## config.mk

```make
export PLATFORM = ihp-sg13g2
export DESIGN_NAME = fwd_hazard_unit
export DESIGN_NICKNAME = d
export VERILOG_FILES = /design/src/rtl/pipe_pkg.sv /design/src/rtl/fwd_match.sv /design/src/rtl/fwd_hazard_unit.sv
export SDC_FILE = /design/constraint.sdc
export NUM_CORES = 1
export LEC_CHECK = 0
export BUFFER_PORTS_ARGS = -buffer_cell sg13g2_buf_4
export CAP_MARGIN = 10
export CORE_ASPECT_RATIO = 1.5
export CORE_UTILIZATION = 40
export CTS_CLUSTER_SIZE = 4
export DETAILED_ROUTE_END_ITERATION = 10
export PLACE_DENSITY_LB_ADDON = 0.1
export RECOVER_POWER = 50
export SLEW_MARGIN = 0
export SYNTH_ARGS = -nofsm -noshare
export SYNTH_HDL_FRONTEND = slang
export SYNTH_HIERARCHICAL = 1
export SYNTH_SLANG_ARGS = --single-unit
```

## constraint.sdc

```tcl
create_clock -name clk -period 5.3 [get_ports clk]
set_clock_uncertainty 0.05 [all_clocks]
set_input_delay 0.53 -clock clk [delete_from_list [all_inputs] [get_ports clk]]
set_output_delay 0.53 -clock clk [all_outputs]
set_load 0.05 [all_outputs]
```

## src/rtl/pipe_pkg.sv

```systemverilog
// Shared pipeline types: in-flight writer slot, x0 constant and operand-select width helper.
// Used by the forwarding unit and the datapath pipeline registers.
package pipe_pkg;

  localparam logic [4:0] X0 = 5'd0;

  typedef struct packed {
    logic       valid;
    logic [4:0] rd;
    logic       regwren;
    logic       is_load;
  } slot_t;

  // Select code 0 means register file, k+1 means slot k.
  function automatic int sel_width(input int nstages);
    return $clog2(nstages + 1);
  endfunction

endpackage

```

## src/rtl/fwd_match.sv

```systemverilog
// Priority search of the in-flight slots for one source register; youngest match wins.
// Purely combinational; reports whether the winning writer's result is available yet.
module fwd_match
  import pipe_pkg::*;
#(
  parameter int NSTAGES         = 3,
  parameter int LOAD_READY_SLOT = 1,
  parameter int SELW            = sel_width(NSTAGES)
) (
  input  slot_t            slots [NSTAGES],
  input  logic [4:0]       rs,
  output logic             hit,
  output logic             ready,
  output logic [SELW-1:0]  sel
);

  // Scan oldest to youngest so the lowest matching index is the last one written.
  always_comb begin
    hit   = 1'b0;
    ready = 1'b0;
    sel   = '0;
    for (int k = NSTAGES - 1; k >= 0; k--) begin
      if (slots[k].valid && slots[k].regwren && (slots[k].rd == rs) && (rs != X0)) begin
        hit   = 1'b1;
        ready = !slots[k].is_load || (k >= LOAD_READY_SLOT);
        sel   = SELW'(k + 1);
      end
    end
  end

endmodule

```

## src/rtl/fwd_hazard_unit.sv

```systemverilog
// Operand forwarding and load-use stall for the RV32I pipeline; stall is combinational, no added latency.
// A stall holds decode and bubbles slot 0; flush always bubbles slot 0 and wins over stall.
module fwd_hazard_unit
  import pipe_pkg::*;
#(
  parameter  int DWIDTH          = 32,
  parameter  int NSTAGES         = 3,
  parameter  int LOAD_READY_SLOT = 1,
  parameter  int CNTW            = 32,
  localparam int SELW            = sel_width(NSTAGES)
) (
  input  logic                      clk,
  input  logic                      reset,
  input  logic                      issue_valid_i,
  input  logic [4:0]                issue_rd_i,
  input  logic                      issue_regwren_i,
  input  logic                      issue_is_load_i,
  input  logic [4:0]                rs1_i,
  input  logic [4:0]                rs2_i,
  input  logic                      rs1_used_i,
  input  logic                      rs2_used_i,
  input  logic [DWIDTH-1:0]         rs1_rf_i,
  input  logic [DWIDTH-1:0]         rs2_rf_i,
  input  logic [NSTAGES*DWIDTH-1:0] stage_data_i,
  input  logic                      flush_i,
  output logic [DWIDTH-1:0]         rs1_data_o,
  output logic [DWIDTH-1:0]         rs2_data_o,
  output logic [SELW-1:0]           rs1_sel_o,
  output logic [SELW-1:0]           rs2_sel_o,
  output logic                      stall_o,
  output logic [CNTW-1:0]           stall_cycles_o
);

  slot_t           slots [NSTAGES];
  logic            rs1_hit, rs1_ready, rs2_hit, rs2_ready;
  logic [SELW-1:0] rs1_win, rs2_win;

  fwd_match #(.NSTAGES(NSTAGES), .LOAD_READY_SLOT(LOAD_READY_SLOT), .SELW(SELW)) u_match_rs1 (
    .slots (slots),
    .rs    (rs1_i),
    .hit   (rs1_hit),
    .ready (rs1_ready),
    .sel   (rs1_win)
  );

  fwd_match #(.NSTAGES(NSTAGES), .LOAD_READY_SLOT(LOAD_READY_SLOT), .SELW(SELW)) u_match_rs2 (
    .slots (slots),
    .rs    (rs2_i),
    .hit   (rs2_hit),
    .ready (rs2_ready),
    .sel   (rs2_win)
  );

  function automatic logic [DWIDTH-1:0] slot_result(input logic [SELW-1:0] s,
                                                    input logic [DWIDTH-1:0] rf);
    logic [DWIDTH-1:0] r;
    r = rf;
    for (int k = 0; k < NSTAGES; k++) begin
      if (s == SELW'(k + 1)) r = stage_data_i[k*DWIDTH +: DWIDTH];
    end
    return r;
  endfunction

  always_comb begin
    rs1_sel_o = (rs1_hit && rs1_ready) ? rs1_win : '0;
    rs2_sel_o = (rs2_hit && rs2_ready) ? rs2_win : '0;
    rs1_data_o = slot_result(rs1_sel_o, rs1_rf_i);
    rs2_data_o = slot_result(rs2_sel_o, rs2_rf_i);
    stall_o = (rs1_hit && !rs1_ready && rs1_used_i) || (rs2_hit && !rs2_ready && rs2_used_i);
  end

  always_ff @(posedge clk) begin
    if (reset) begin
      for (int k = 0; k < NSTAGES; k++) slots[k] <= '0;
    end else begin
      for (int k = 1; k < NSTAGES; k++) slots[k] <= slots[k-1];
      if (issue_valid_i && !stall_o && !flush_i) begin
        slots[0] <= '{valid: 1'b1, rd: issue_rd_i, regwren: issue_regwren_i,
                      is_load: issue_is_load_i};
      end else begin
        slots[0] <= '0;
      end
    end
  end

  always_ff @(posedge clk) begin
    if (reset) begin
      stall_cycles_o <= '0;
    end else if (stall_o && (stall_cycles_o != {CNTW{1'b1}})) begin
      stall_cycles_o <= stall_cycles_o + 1'b1;
    end
  end

endmodule

```

; Word level (Yosys, flattened, before mapping)
; Cells that the tools add are included.
[word_totals]
reg_bits = 54
latchBits = 0
ram_bits = 0
rom_bits = 0
input_bits = 183
out_inout_bits = 101
elab_cells = 82
memories = 0
[op_classes]
addsub = 1
mul = 0
n_div = 0
n_lt_le_gt_ge = 0
eq_ne = 13
n_shift = 0
muxes = 23
n_bitwise = 1
reduce_logical = 33
[ops]
columns = cell, n
row1 = $mux 32, 6
row2 = $add 32x1->32 const B, 1
row3 = $ne 32x32->1 const B, 1
row4 = $eq 5x5->1, 6
row5 = $logic_and 1x1->1, 24
row6 = $mux 2, 8
row7 = $reduce_bool 5->1, 2
row8 = $eq 2x2->1 const B, 4
row9 = $mux 1, 8
row10 = $mux 8, 1
row11 = $logic_not 1->1, 5
row12 = $eq 2x1->1 const B, 2
row13 = $reduce_or 2->1, 1
row14 = $logic_or 1x1->1, 1
row15 = $not 1->1, 1

; Depth between registers and ports, before layout
; Gate-level depths: netlist of the first run.
[depth]
ltp_word = 15
mapped_depth = 13

; Cells and area by module
; The synthesis of the first run kept the hierarchy.
[modules_own_cells]
columns = module, instances, cells_each, area_per_inst_um2
row1 = fwd_hazard_unit, 1, 632, 8578.5
row2 = fwd_match, 2, 37, 440.9

; Worst setup path after synthesis of the first run
; OpenSTA, ideal clock, no wires.
[synth_path]
kind = input to output
start = input port rs1_i[3]
end = output port rs1_data_o[10]
t_arrival_ps = 2459
t_required_ps = 4720
path_slack_ps = 2261
stages = 12
path_cell_list = nor4_2 -> nor2b_2 -> nor4_2 -> nand4_1 -> mux2_1 -> and3_1 -> nor2b_1 -> buf_1 -> buf_2 -> mux2_1 -> o21ai_1 -> o21ai_1
[synth_between]
elab_chain_cells = 12
elab_cells_between_ends = 25
[synth_lines]
columns = element, line_no
row1 = "start, declared", fwd_hazard_unit.sv:18  ; input logic [4:0] rs1_i,
row2 = $eq 5x5->1, fwd_match.sv:23  ; if (slots[k].valid && slots[k].regwren && (slots[k].rd == rs) && (rs != X0)) begin
row3 = $logic_and 1x1->1 (2 in series), fwd_match.sv:23
row4 = $mux 1 (2 in series), fwd_match.sv:23
row5 = $mux 1 (*), fwd_match.sv:23
row6 = net rs1_ready, fwd_hazard_unit.sv:35  ; logic rs1_hit, rs1_ready, rs2_hit, rs2_ready;
row7 = $logic_and 1x1->1 (*), fwd_hazard_unit.sv:65  ; rs1_sel_o = (rs1_hit && rs1_ready) ? rs1_win : '0;
row8 = $mux 2 (*), fwd_hazard_unit.sv:65
row9 = net rs1_sel_o[0], fwd_hazard_unit.sv:28  ; output logic [SELW-1:0] rs1_sel_o,
row10 = $eq 2x1->1, fwd_hazard_unit.sv:59  ; if (s == SELW'(k + 1)) r = stage_data_i[k*DWIDTH +: DWIDTH];
row11 = $mux 32 (2 in series), fwd_hazard_unit.sv:59
row12 = $mux 32 (*), fwd_hazard_unit.sv:59
row13 = "end, declared", fwd_hazard_unit.sv:26  ; output logic [DWIDTH-1:0] rs1_data_o,
; Mark *: on every way through the listed nets, which the timed path passes. The rest lies on a longest branch.

; Worst setup path after layout of the first run
[layout_path]
start = input port rs1_i[3]
end = output port rs1_data_o[22]
[layout_between]
elab_chain_cells = 12
elab_cells_between_ends = 25
[layout_lines]
columns = element, line_no
row1 = $eq 5x5->1, fwd_match.sv:23
row2 = $logic_and 1x1->1 (2 in series), fwd_match.sv:23
row3 = $mux 1 (2 in series), fwd_match.sv:23
row4 = $mux 1 (*), fwd_match.sv:23
row5 = net rs1_ready, fwd_hazard_unit.sv:35
row6 = $logic_and 1x1->1 (*), fwd_hazard_unit.sv:65
row7 = $mux 2 (*), fwd_hazard_unit.sv:65
row8 = $eq 2x1->1, fwd_hazard_unit.sv:59
row9 = $mux 32 (2 in series), fwd_hazard_unit.sv:59
row10 = $mux 32 (*), fwd_hazard_unit.sv:59
; Marks and branches as above.

==> reports/results.ini, run 1 <==
[global_route]
grt_pass1_vias=5874
grt_use_metal3_pct=17.9
metal2_usage_pct=27.3
grt-ovfl-total=0
use_metal4_pct=0.130
grt_usage_pct=11.0
grt_pass1_wl_mm=43.4
grt_max_degree=9
busiest_layer=Metal2
antenna_found_initial=0

[setup_path]
cp_top_family=simple AND/OR/NAND/NOR gates
startpoint_type=input pin
crit_path_frequent_cell=buf_1
arrival_ns=3.07
path_buf_inv=4
crit_path_cell_trace=buf_1, nor4_1, nor2b_1, nor4_1, nand4_1, mux2_1, and3_1, nor2b_1, buf_1, buf_1, mux2_1, o21ai_1, o21ai_1, buf_4
end_kind=primary output
crit_type=input pin to primary output
crit_slowest_cell=nor2b_1
cp.required_ns=4.72
crit_fanout=8
slowest_delay_ns=0.39

[place]
io_buffer_count=283
postPlaceCellArea_um2=13800
hpwl_mm=25.6
gp_routability_congestion=0.613

[clocking]
clkLatencyLatePin_ns=0.18
clk_pin_slew_worst_paths_ns=0.03
cts_tree=done
cts_buffer_depth=2
htreeDepth=3
cts_root_buf=buf_8
cts_resized=0
numCtsBuffers=9
hold_buffers=0
postCtsSetupBuffers=0
cts_num_sinks=54

[floorplan]
coreArea_um2=23000
std_cell_rows=49
start_util_pct=40.6
io_pins=284
dieArea_um2=35500
die_w_um=160
taps=0
die_y_um=222

[timing]
grt_setup_unrepaired=no
tightest_slew_ns=0.696
min_period_ns=3.65
hold_viol=0
finalMaxSlewViolations=0
fmax_mhz=274
period_share_pct=68.9
maxSlewHeadroom_pct=72.2
hold-worst-slack_ns=0.256
setup_viol=0
drv_fanout=0
finalSetupTns_ns=0

[finish]
seqCellArea_um2=2650
antenna_cells=0
fill_cells=1366
multi_input_area_um2=6070
fin_util_pct=59.5
drive_gt1_share_pct=25.1
stdcell_area_um2=13700
area_growth_pct=46.7
layout.nets=1235

[flow_run]
maxCapViolations=0

[run_status]
status=finished clean

[detailed_routing]
drc=0
routed_via_density=5.65
num_vias=5948
drtIter0Drc=283
routed_wl_mm=29.5
dr.pass1.iters=5
antenna_left=0
wire_per_inst_um=28.0

[synthesis]
yosys_warnings=5
syn_avg_cell_area_um2=13.3
syn_inst=702
syn-cell-area_um2=9340

[pwr]
powerDensity_nw_per_um2=72.3
p_leak_nw=660
ir_drop_uv=1670

[min_path]
min-delay-path-class=register to register

## through the flow
step | setup slack, ns | instances | total power [mW]
final | 1.65 | 1052 | 0.991
after CTS | 1.71 | 1052 | 0.999
after detailed placement | 1.71 | 1041 | 0.772
after floorplan | 2.26 | 755 | 0.650
after global routing | 1.35 | 1052 | 1.03
after global placement | 1.71 | 1041 | 0.771
## cell usage in the layout (no fill, tap or decap), types with 24 or more instances in the layout
| cell | n |
|---|---|
| or2_1 | 67 |
| nor2_1 | 26 |
| dfrbpq_1 | 54 |
| buf_4 | 247 |
| nor2b_1 | 31 |
| nand2_1 | 73 |
| inv_1 | 24 |
| tiehi | 54 |
| o21ai_1 | 147 |
| mux2_1 | 77 |
| buf_1 | 93 |
## worst reg2reg max path, stage delays in order, from the launching register on
cell	delay, ns
dfrbpq_1	0.25
nor2_1	0.06
nor4_1	0.16
nand4_1	0.25
mux2_1	0.20
nand3b_1	0.13
and2_1	0.16
nor4_1	0.40
buf_1	0.26
nand4_1	0.19
mux2_1	0.16
## metal layers
metal / vias to the layer above / routed length, um
Metal5: - / 0
Metal4: 0 / 1030
Metal3: 153 / 14000
Metal2: 2683 / 14500
Metal1: 3112 / -
## registers in the layout (all words and copies together), names as in the netlist
register        cells
slots              22
stall_cycles_o     32
## area by class of cell
class | count | area share [%]
sequential | 54 | 19.3
tie | 54 | 2.86
multi-input combinational | 571 | 44.3
clock buffer | 9 | 1.55
timing repair buffer | 340 | 31.1
clock inverter | 2 | 0.0794
inverter | 22 | 0.874
## final timing paths
check / from / to / slack [ns] / cells after the start
setup reg to reg: slots[19]$_SDFF_PP0_ / stall_cycles_o[22]$_SDFFE_PP0P_ / 2.92 / 10
setup / recovery: rs1_i[3] / rs1_data_o[22] / 1.65 / 14
hold / removal: slots[15]$_SDFF_PP0_ / slots[7]$_SDFF_PP0_ / 0.26 / 1
hold reg to reg: slots[15]$_SDFF_PP0_ / slots[7]$_SDFF_PP0_ / 0.26 / 1
## report_power, final
group / internal [mW] / switching [mW] / total (mW)
clock network: 0.126 / 0.0980 / 0.225
logic: 0.112 / 0.0968 / 0.209
registers: 0.555 / 0.00218 / 0.557
total: 0.793 / 0.197 / 0.991
Power figures use the tool's default switching activity.
==> run 2, diff against run 1 <==
==> constraint.sdc (replaced) <==
create_clock -name clk -period 3.1 [get_ports clk]
set_clock_uncertainty 0.05 [all_clocks]
set_input_delay 0.31 -clock clk [delete_from_list [all_inputs] [get_ports clk]]
set_output_delay 0.31 -clock clk [all_outputs]
set_load 0.05 [all_outputs]
==> reports/results.ini, run 2 (synthesis results as in run 1) <==
[pwr]
ir_drop_uv=3250  ; +95%
powerDensity_nw_per_um2=122  ; +69%
p_leak_nw=654  ; -0.85%

[place]
postPlaceCellArea_um2=13900  ; +1.0%
gp_routability_congestion=0.620  ; +1.2%
io_buffer_count=283  ; unchanged
hpwl_mm=25.4  ; -0.45%

[finish]
top_regs=stall_cycles_o: 32 flops, slots: 22 flops
final_common_cell=buf_4
stdcell_area_um2=13900  ; +1.2%
largest_register=stall_cycles_o
layout.nets=1250  ; +1.2%
drive_gt1_share_pct=26.1  ; +0.96 points
largest_reg_flops=32  ; unchanged
antenna_cells=0  ; unchanged
area_growth_pct=48.4
mostFrequentLayoutCells=buf_4, o21ai_1, buf_1, mux2_1, nand2_1

[floorplan]
std_cell_rows=49  ; unchanged
taps=0  ; unchanged
die_w_um=160  ; unchanged
start_util_pct=40.6  ; unchanged
dieArea_um2=35500  ; unchanged
die_y_um=222  ; unchanged
io_pins=284  ; unchanged
coreArea_um2=23000  ; unchanged

[clocking]
cts_resized=0  ; unchanged
cts_buffer_depth=2  ; unchanged
postCtsSetupBuffers=0  ; unchanged
clk_pin_slew_worst_paths_ns=0.03  ; about the same
cts_num_sinks=54  ; unchanged
hold_buffers=0  ; unchanged
htreeDepth=3  ; unchanged
cts_tree=done
numCtsBuffers=9  ; unchanged
clkLatencyLatePin_ns=0.17  ; about the same
cts_root_buf=buf_8

[detailed_routing]
drc=0  ; unchanged
routed_wl_mm=29.1  ; -1.4%
drtIter0Drc=307  ; +8.5%
wl_metal2_mm=14.5  ; +0.35%
metal3_length_mm=13.6  ; -3.0%
maxUsedRoutingLayer=Metal5
dr.pass1.iters=4  ; -1
num_vias=5917  ; -0.52%
routed_via_density=5.55  ; -1.9%
wl_metal4_um=913  ; -11%
antenna_left=0  ; unchanged
wire_per_inst_um=27.2  ; -2.8%

[timing]
finalMaxSlewViolations=0  ; unchanged
finalSetupTns_ns=0  ; unchanged
hold_viol=0  ; unchanged
setup_viol=0  ; unchanged
period_share_pct=88.3
min_period_ns=2.74
grt_setup_unrepaired=no
tightest_slew_ns=0.687  ; -0.00945 ns
maxSlewHeadroom_pct=72.6  ; +0.38 points
fmax_mhz=365
drv_fanout=0  ; unchanged

[setup_path]
crit_type=input pin to primary output
end_kind=primary output
crit_fanout=8  ; unchanged
arrival_ns=2.38  ; -0.69 ns
r2r_slack_ns=0.68  ; -2.24 ns
startpoint_type=input pin
cp.required_ns=2.74  ; -1.98 ns

[global_route]
grt_pass1_vias=5926  ; +0.89%
grt_max_degree=9  ; unchanged
grt_pass1_wl_mm=43.0  ; -0.88%
antenna_found_initial=0  ; unchanged
grt-ovfl-total=0  ; unchanged
grt_usage_pct=10.9  ; -0.11 points

[flow_run]
maxCapViolations=0  ; unchanged

[run_status]
status=finished clean

[min_path]
min-delay-path-class=input pin to register

==> run 2: changes by cell type in the layout (fill, tap and decap cells not counted), sizes merged <==
cell,change
buf,+15
==> run 2: power breakdown <==
group / internal (mW) / switching, mW
clock network: 0.216 / 0.166
logic: 0.193 / 0.163
registers: 0.949 / 0.00311
total: 1.36 / 0.332
==> run 2: path summary, 6_finish.rpt <==
| kind | startpoint | end | cells past startpoint |
|---|---|---|---|
| max | rs1_i[3] | rs1_data_o[10] | 13 |
| max reg2reg | slots[20]$_SDFF_PP0_ | stall_cycles_o[22]$_SDFFE_PP0P_ | 11 |
| min reg2reg | slots[9]$_SDFF_PP0_ | slots[1]$_SDFF_PP0_ | 1 |
| min | issue_rd_i[3] | slots[21]$_SDFF_PP0_ | 2 |
==> run 2: worst max-delay path: stages <==
cell	delay [ns]
buf_4	0.08
nor4_2	0.04
nor2b_2	0.10
nor4_2	0.14
nand4_1	0.26
mux2_1	0.22
and3_1	0.15
nor2b_1	0.34
buf_2	0.25
mux2_1	0.19
o21ai_1	0.09
o21ai_1	0.09
buf_4	0.12
==> run 2: area by class of cell <==
class,count,area (um2)
clock inverter,2,10.9
clock buffer,9,212
fill,1331,9160
sequential,54,2650
timing repair buffer,355,4390
multi-input combinational,571,6090
tie,54,392
inverter,22,120
==> run 2: through the flow <==
step | setup WS [ns] | hold WS, ns | cells | total power, mW | utilization, %
floorplan | 0.501 | 0.217 | 755 | 1.11 | -
CTS | 0.346 | 0.215 | 1067 | 1.70 | 61.5
detailed placement | 0.346 | 0.237 | 1056 | 1.32 | 60.5
global placement | 0.398 | 0.225 | 1056 | 1.32 | 60.5
global route | 0.153 | 0.207 | 1067 | 1.75 | 60.2
finish | 0.361 | 0.232 | 1067 | 1.69 | 60.2
==> run 2: metal layers <==
layer / vias up / GRT usage, %
Metal4: 4 / 0.287
Metal3: 112 / 17.5
Metal5: - / 0
Metal2: 2655 / 27.0
Metal1: 3146 / -
==> run 3, diff against run 2 <==
--- a/config.mk
+++ b/config.mk
@@ -11,6 +11,7 @@
 export CORE_UTILIZATION = 40
 export CTS_CLUSTER_SIZE = 4
 export DETAILED_ROUTE_END_ITERATION = 10
+export MAX_ROUTING_LAYER = Metal4
 export PLACE_DENSITY_LB_ADDON = 0.1
 export RECOVER_POWER = 50
 export SLEW_MARGIN = 0
==> constraint.sdc (replaced) <==
create_clock -name clk -period 3.2 [get_ports clk]
set_clock_uncertainty 0.05 [all_clocks]
set_input_delay 0.32 -clock clk [delete_from_list [all_inputs] [get_ports clk]]
set_output_delay 0.32 -clock clk [all_outputs]
set_load 0.05 [all_outputs]
==> reports/results.ini, run 3 (synthesis results as in run 1) <==
[flow_run]
maxCapViolations=0  ; unchanged

[finish]
top_regs=stall_cycles_o: 32 flops, slots: 22 flops
fin_util_pct=60.1  ; -0.13 points
antenna_cells=0  ; unchanged
final_common_cell=buf_4
drive_gt1_share_pct=25.2  ; -0.87 points
largest_register=stall_cycles_o
largest_reg_flops=32  ; unchanged
area_growth_pct=48.1
mostFrequentLayoutCells=buf_4, o21ai_1, buf_1, mux2_1, nand2_1
layout.nets=1251  ; +0.080%

[setup_path]
crit_type=input pin to primary output
crit_fanout=7  ; -1
startpoint_type=input pin
arrival_ns=2.47  ; +0.09 ns
cp.required_ns=2.83  ; +0.09 ns
end_kind=primary output

[detailed_routing]
antenna_left=0  ; unchanged
wire_per_inst_um=27.3  ; +0.30%
wl_metal4_mm=1.00  ; +9.6%
num_vias=5903  ; -0.24%
wl_metal2_mm=14.4  ; -0.80%
routed_via_density=5.53  ; -0.33%
metal3_length_mm=13.8  ; +1.6%
drc=0  ; unchanged
dr.pass1.iters=4  ; unchanged
drtIter0Drc=353  ; +15%
routed_wl_mm=29.2  ; +0.40%

[min_path]
min-delay-path-class=input pin to register

[pwr]
p_leak_nw=653  ; -0.16%
totalPowerFinal_mw=1.64  ; -2.7%
ir_drop_uv=2050  ; -37%
powerDensity_nw_per_um2=119  ; -2.5%

[timing]
grt_setup_unrepaired=no
period_share_pct=88.7
hold_viol=0  ; unchanged
fmax_mhz=352
finalSetupTns_ns=0  ; unchanged
finalMaxSlewViolations=0  ; unchanged
drv_fanout=0  ; unchanged
setup_viol=0  ; unchanged
min_period_ns=2.84
worst_slack_ns=0.363  ; +0.00135 ns
tightest_slew_ns=0.657  ; -0.0293 ns
maxSlewHeadroom_pct=73.8  ; +1.2 points

[clocking]
hold_buffers=0  ; unchanged
cts_tree=done
cts_resized=0  ; unchanged
clk_pin_slew_worst_paths_ns=0.03  ; about the same
cts_root_buf=buf_8
htreeDepth=3  ; unchanged
postCtsSetupBuffers=0  ; unchanged
cts_buffer_depth=2  ; unchanged
numCtsBuffers=9  ; unchanged
clkLatencyLatePin_ns=0.18  ; about the same
cts_num_sinks=54  ; unchanged

[global_route]
grt_pass1_wl_mm=43.7  ; +1.5%
grt_pass1_vias=6103  ; +3.0%
grt_max_degree=9  ; unchanged
grt-ovfl-total=0  ; unchanged
antenna_found_initial=0  ; unchanged
grt_usage_pct=15.3  ; +4.4 points

[place]
hpwl_mm=25.6  ; +0.59%
gp_routability_congestion=0.749  ; +21%
place_worst_setup_slack_ns=0.404  ; +0.0585 ns
io_buffer_count=283  ; unchanged

[floorplan]
dieArea_um2=35500  ; unchanged
die_w_um=160  ; unchanged
start_util_pct=40.6  ; unchanged
std_cell_rows=49  ; unchanged
io_pins=284  ; unchanged
taps=0  ; unchanged
coreArea_um2=23000  ; unchanged
die_y_um=222  ; unchanged

[run_status]
status=finished clean

-- run 3: cell types whose count changed in the layout (fill, tap and decap cells not counted), sizes merged --
cell,delta
buf,+1
-- run 3: final timing paths --
path | start | endpoint | slack (ns) | cells past startpoint
max | rs2_i[3] | rs2_data_o[6] | 0.36 | 13
max reg2reg | slots[19]$_SDFF_PP0_ | stall_cycles_o[22]$_SDFFE_PP0P_ | 0.70 | 10
min | issue_rd_i[3] | slots[21]$_SDFF_PP0_ | 0.24 | 2
min reg2reg | slots[9]$_SDFF_PP0_ | slots[1]$_SDFF_PP0_ | 0.24 | 1
-- run 3: per-stage QoR --
step / cells / hold slack (ns) / instance area, um2
global placement: 1057 / 0.236 / 13900
finish: 1068 / 0.238 / 13800
CTS: 1068 / 0.222 / 14200
detailed placement: 1057 / 0.230 / 13900
global route: 1068 / 0.212 / 13800
floorplan: 755 / 0.217 / 9730
-- run 3: power by group --
part | switching, mW | internal (mW)
clock network | 0.167 | 0.209
logic | 0.160 | 0.186
registers | 0.00297 | 0.919
total | 0.330 | 1.31
-- run 3: final cells by class --
class	instances	area, um2
tie cells	54	392
clock buffers	9	212
fillers	1347	9190
clock inverters	2	10.9
flip-flops and latches	54	2650
repair buffers	356	4390
inverters	22	120
multi-input cells	571	6070
-- run 3: layer usage --
| layer | track usage, % | vias to the layer above | part of all wire (%) |
|---|---|---|---|
| Metal1 | - | 3144 | - |
| Metal2 | 27.3 | 2643 | 49 |
| Metal3 | 17.7 | 116 | 47 |
| Metal4 | 0.209 | 0 | 3.4 |
| Metal5 | - | - | 0 |
-- run 3: worst max-delay path, cell delays in order --
cell,delay [ns]
buf_1,0.11
nor4_1,0.08
nor2b_1,0.10
nor4_1,0.17
nand4_1,0.26
mux2_1,0.21
and3_1,0.14
nor2b_1,0.27
buf_1,0.28
mux2_1,0.22
o21ai_1,0.10
o21ai_1,0.08
buf_4,0.12
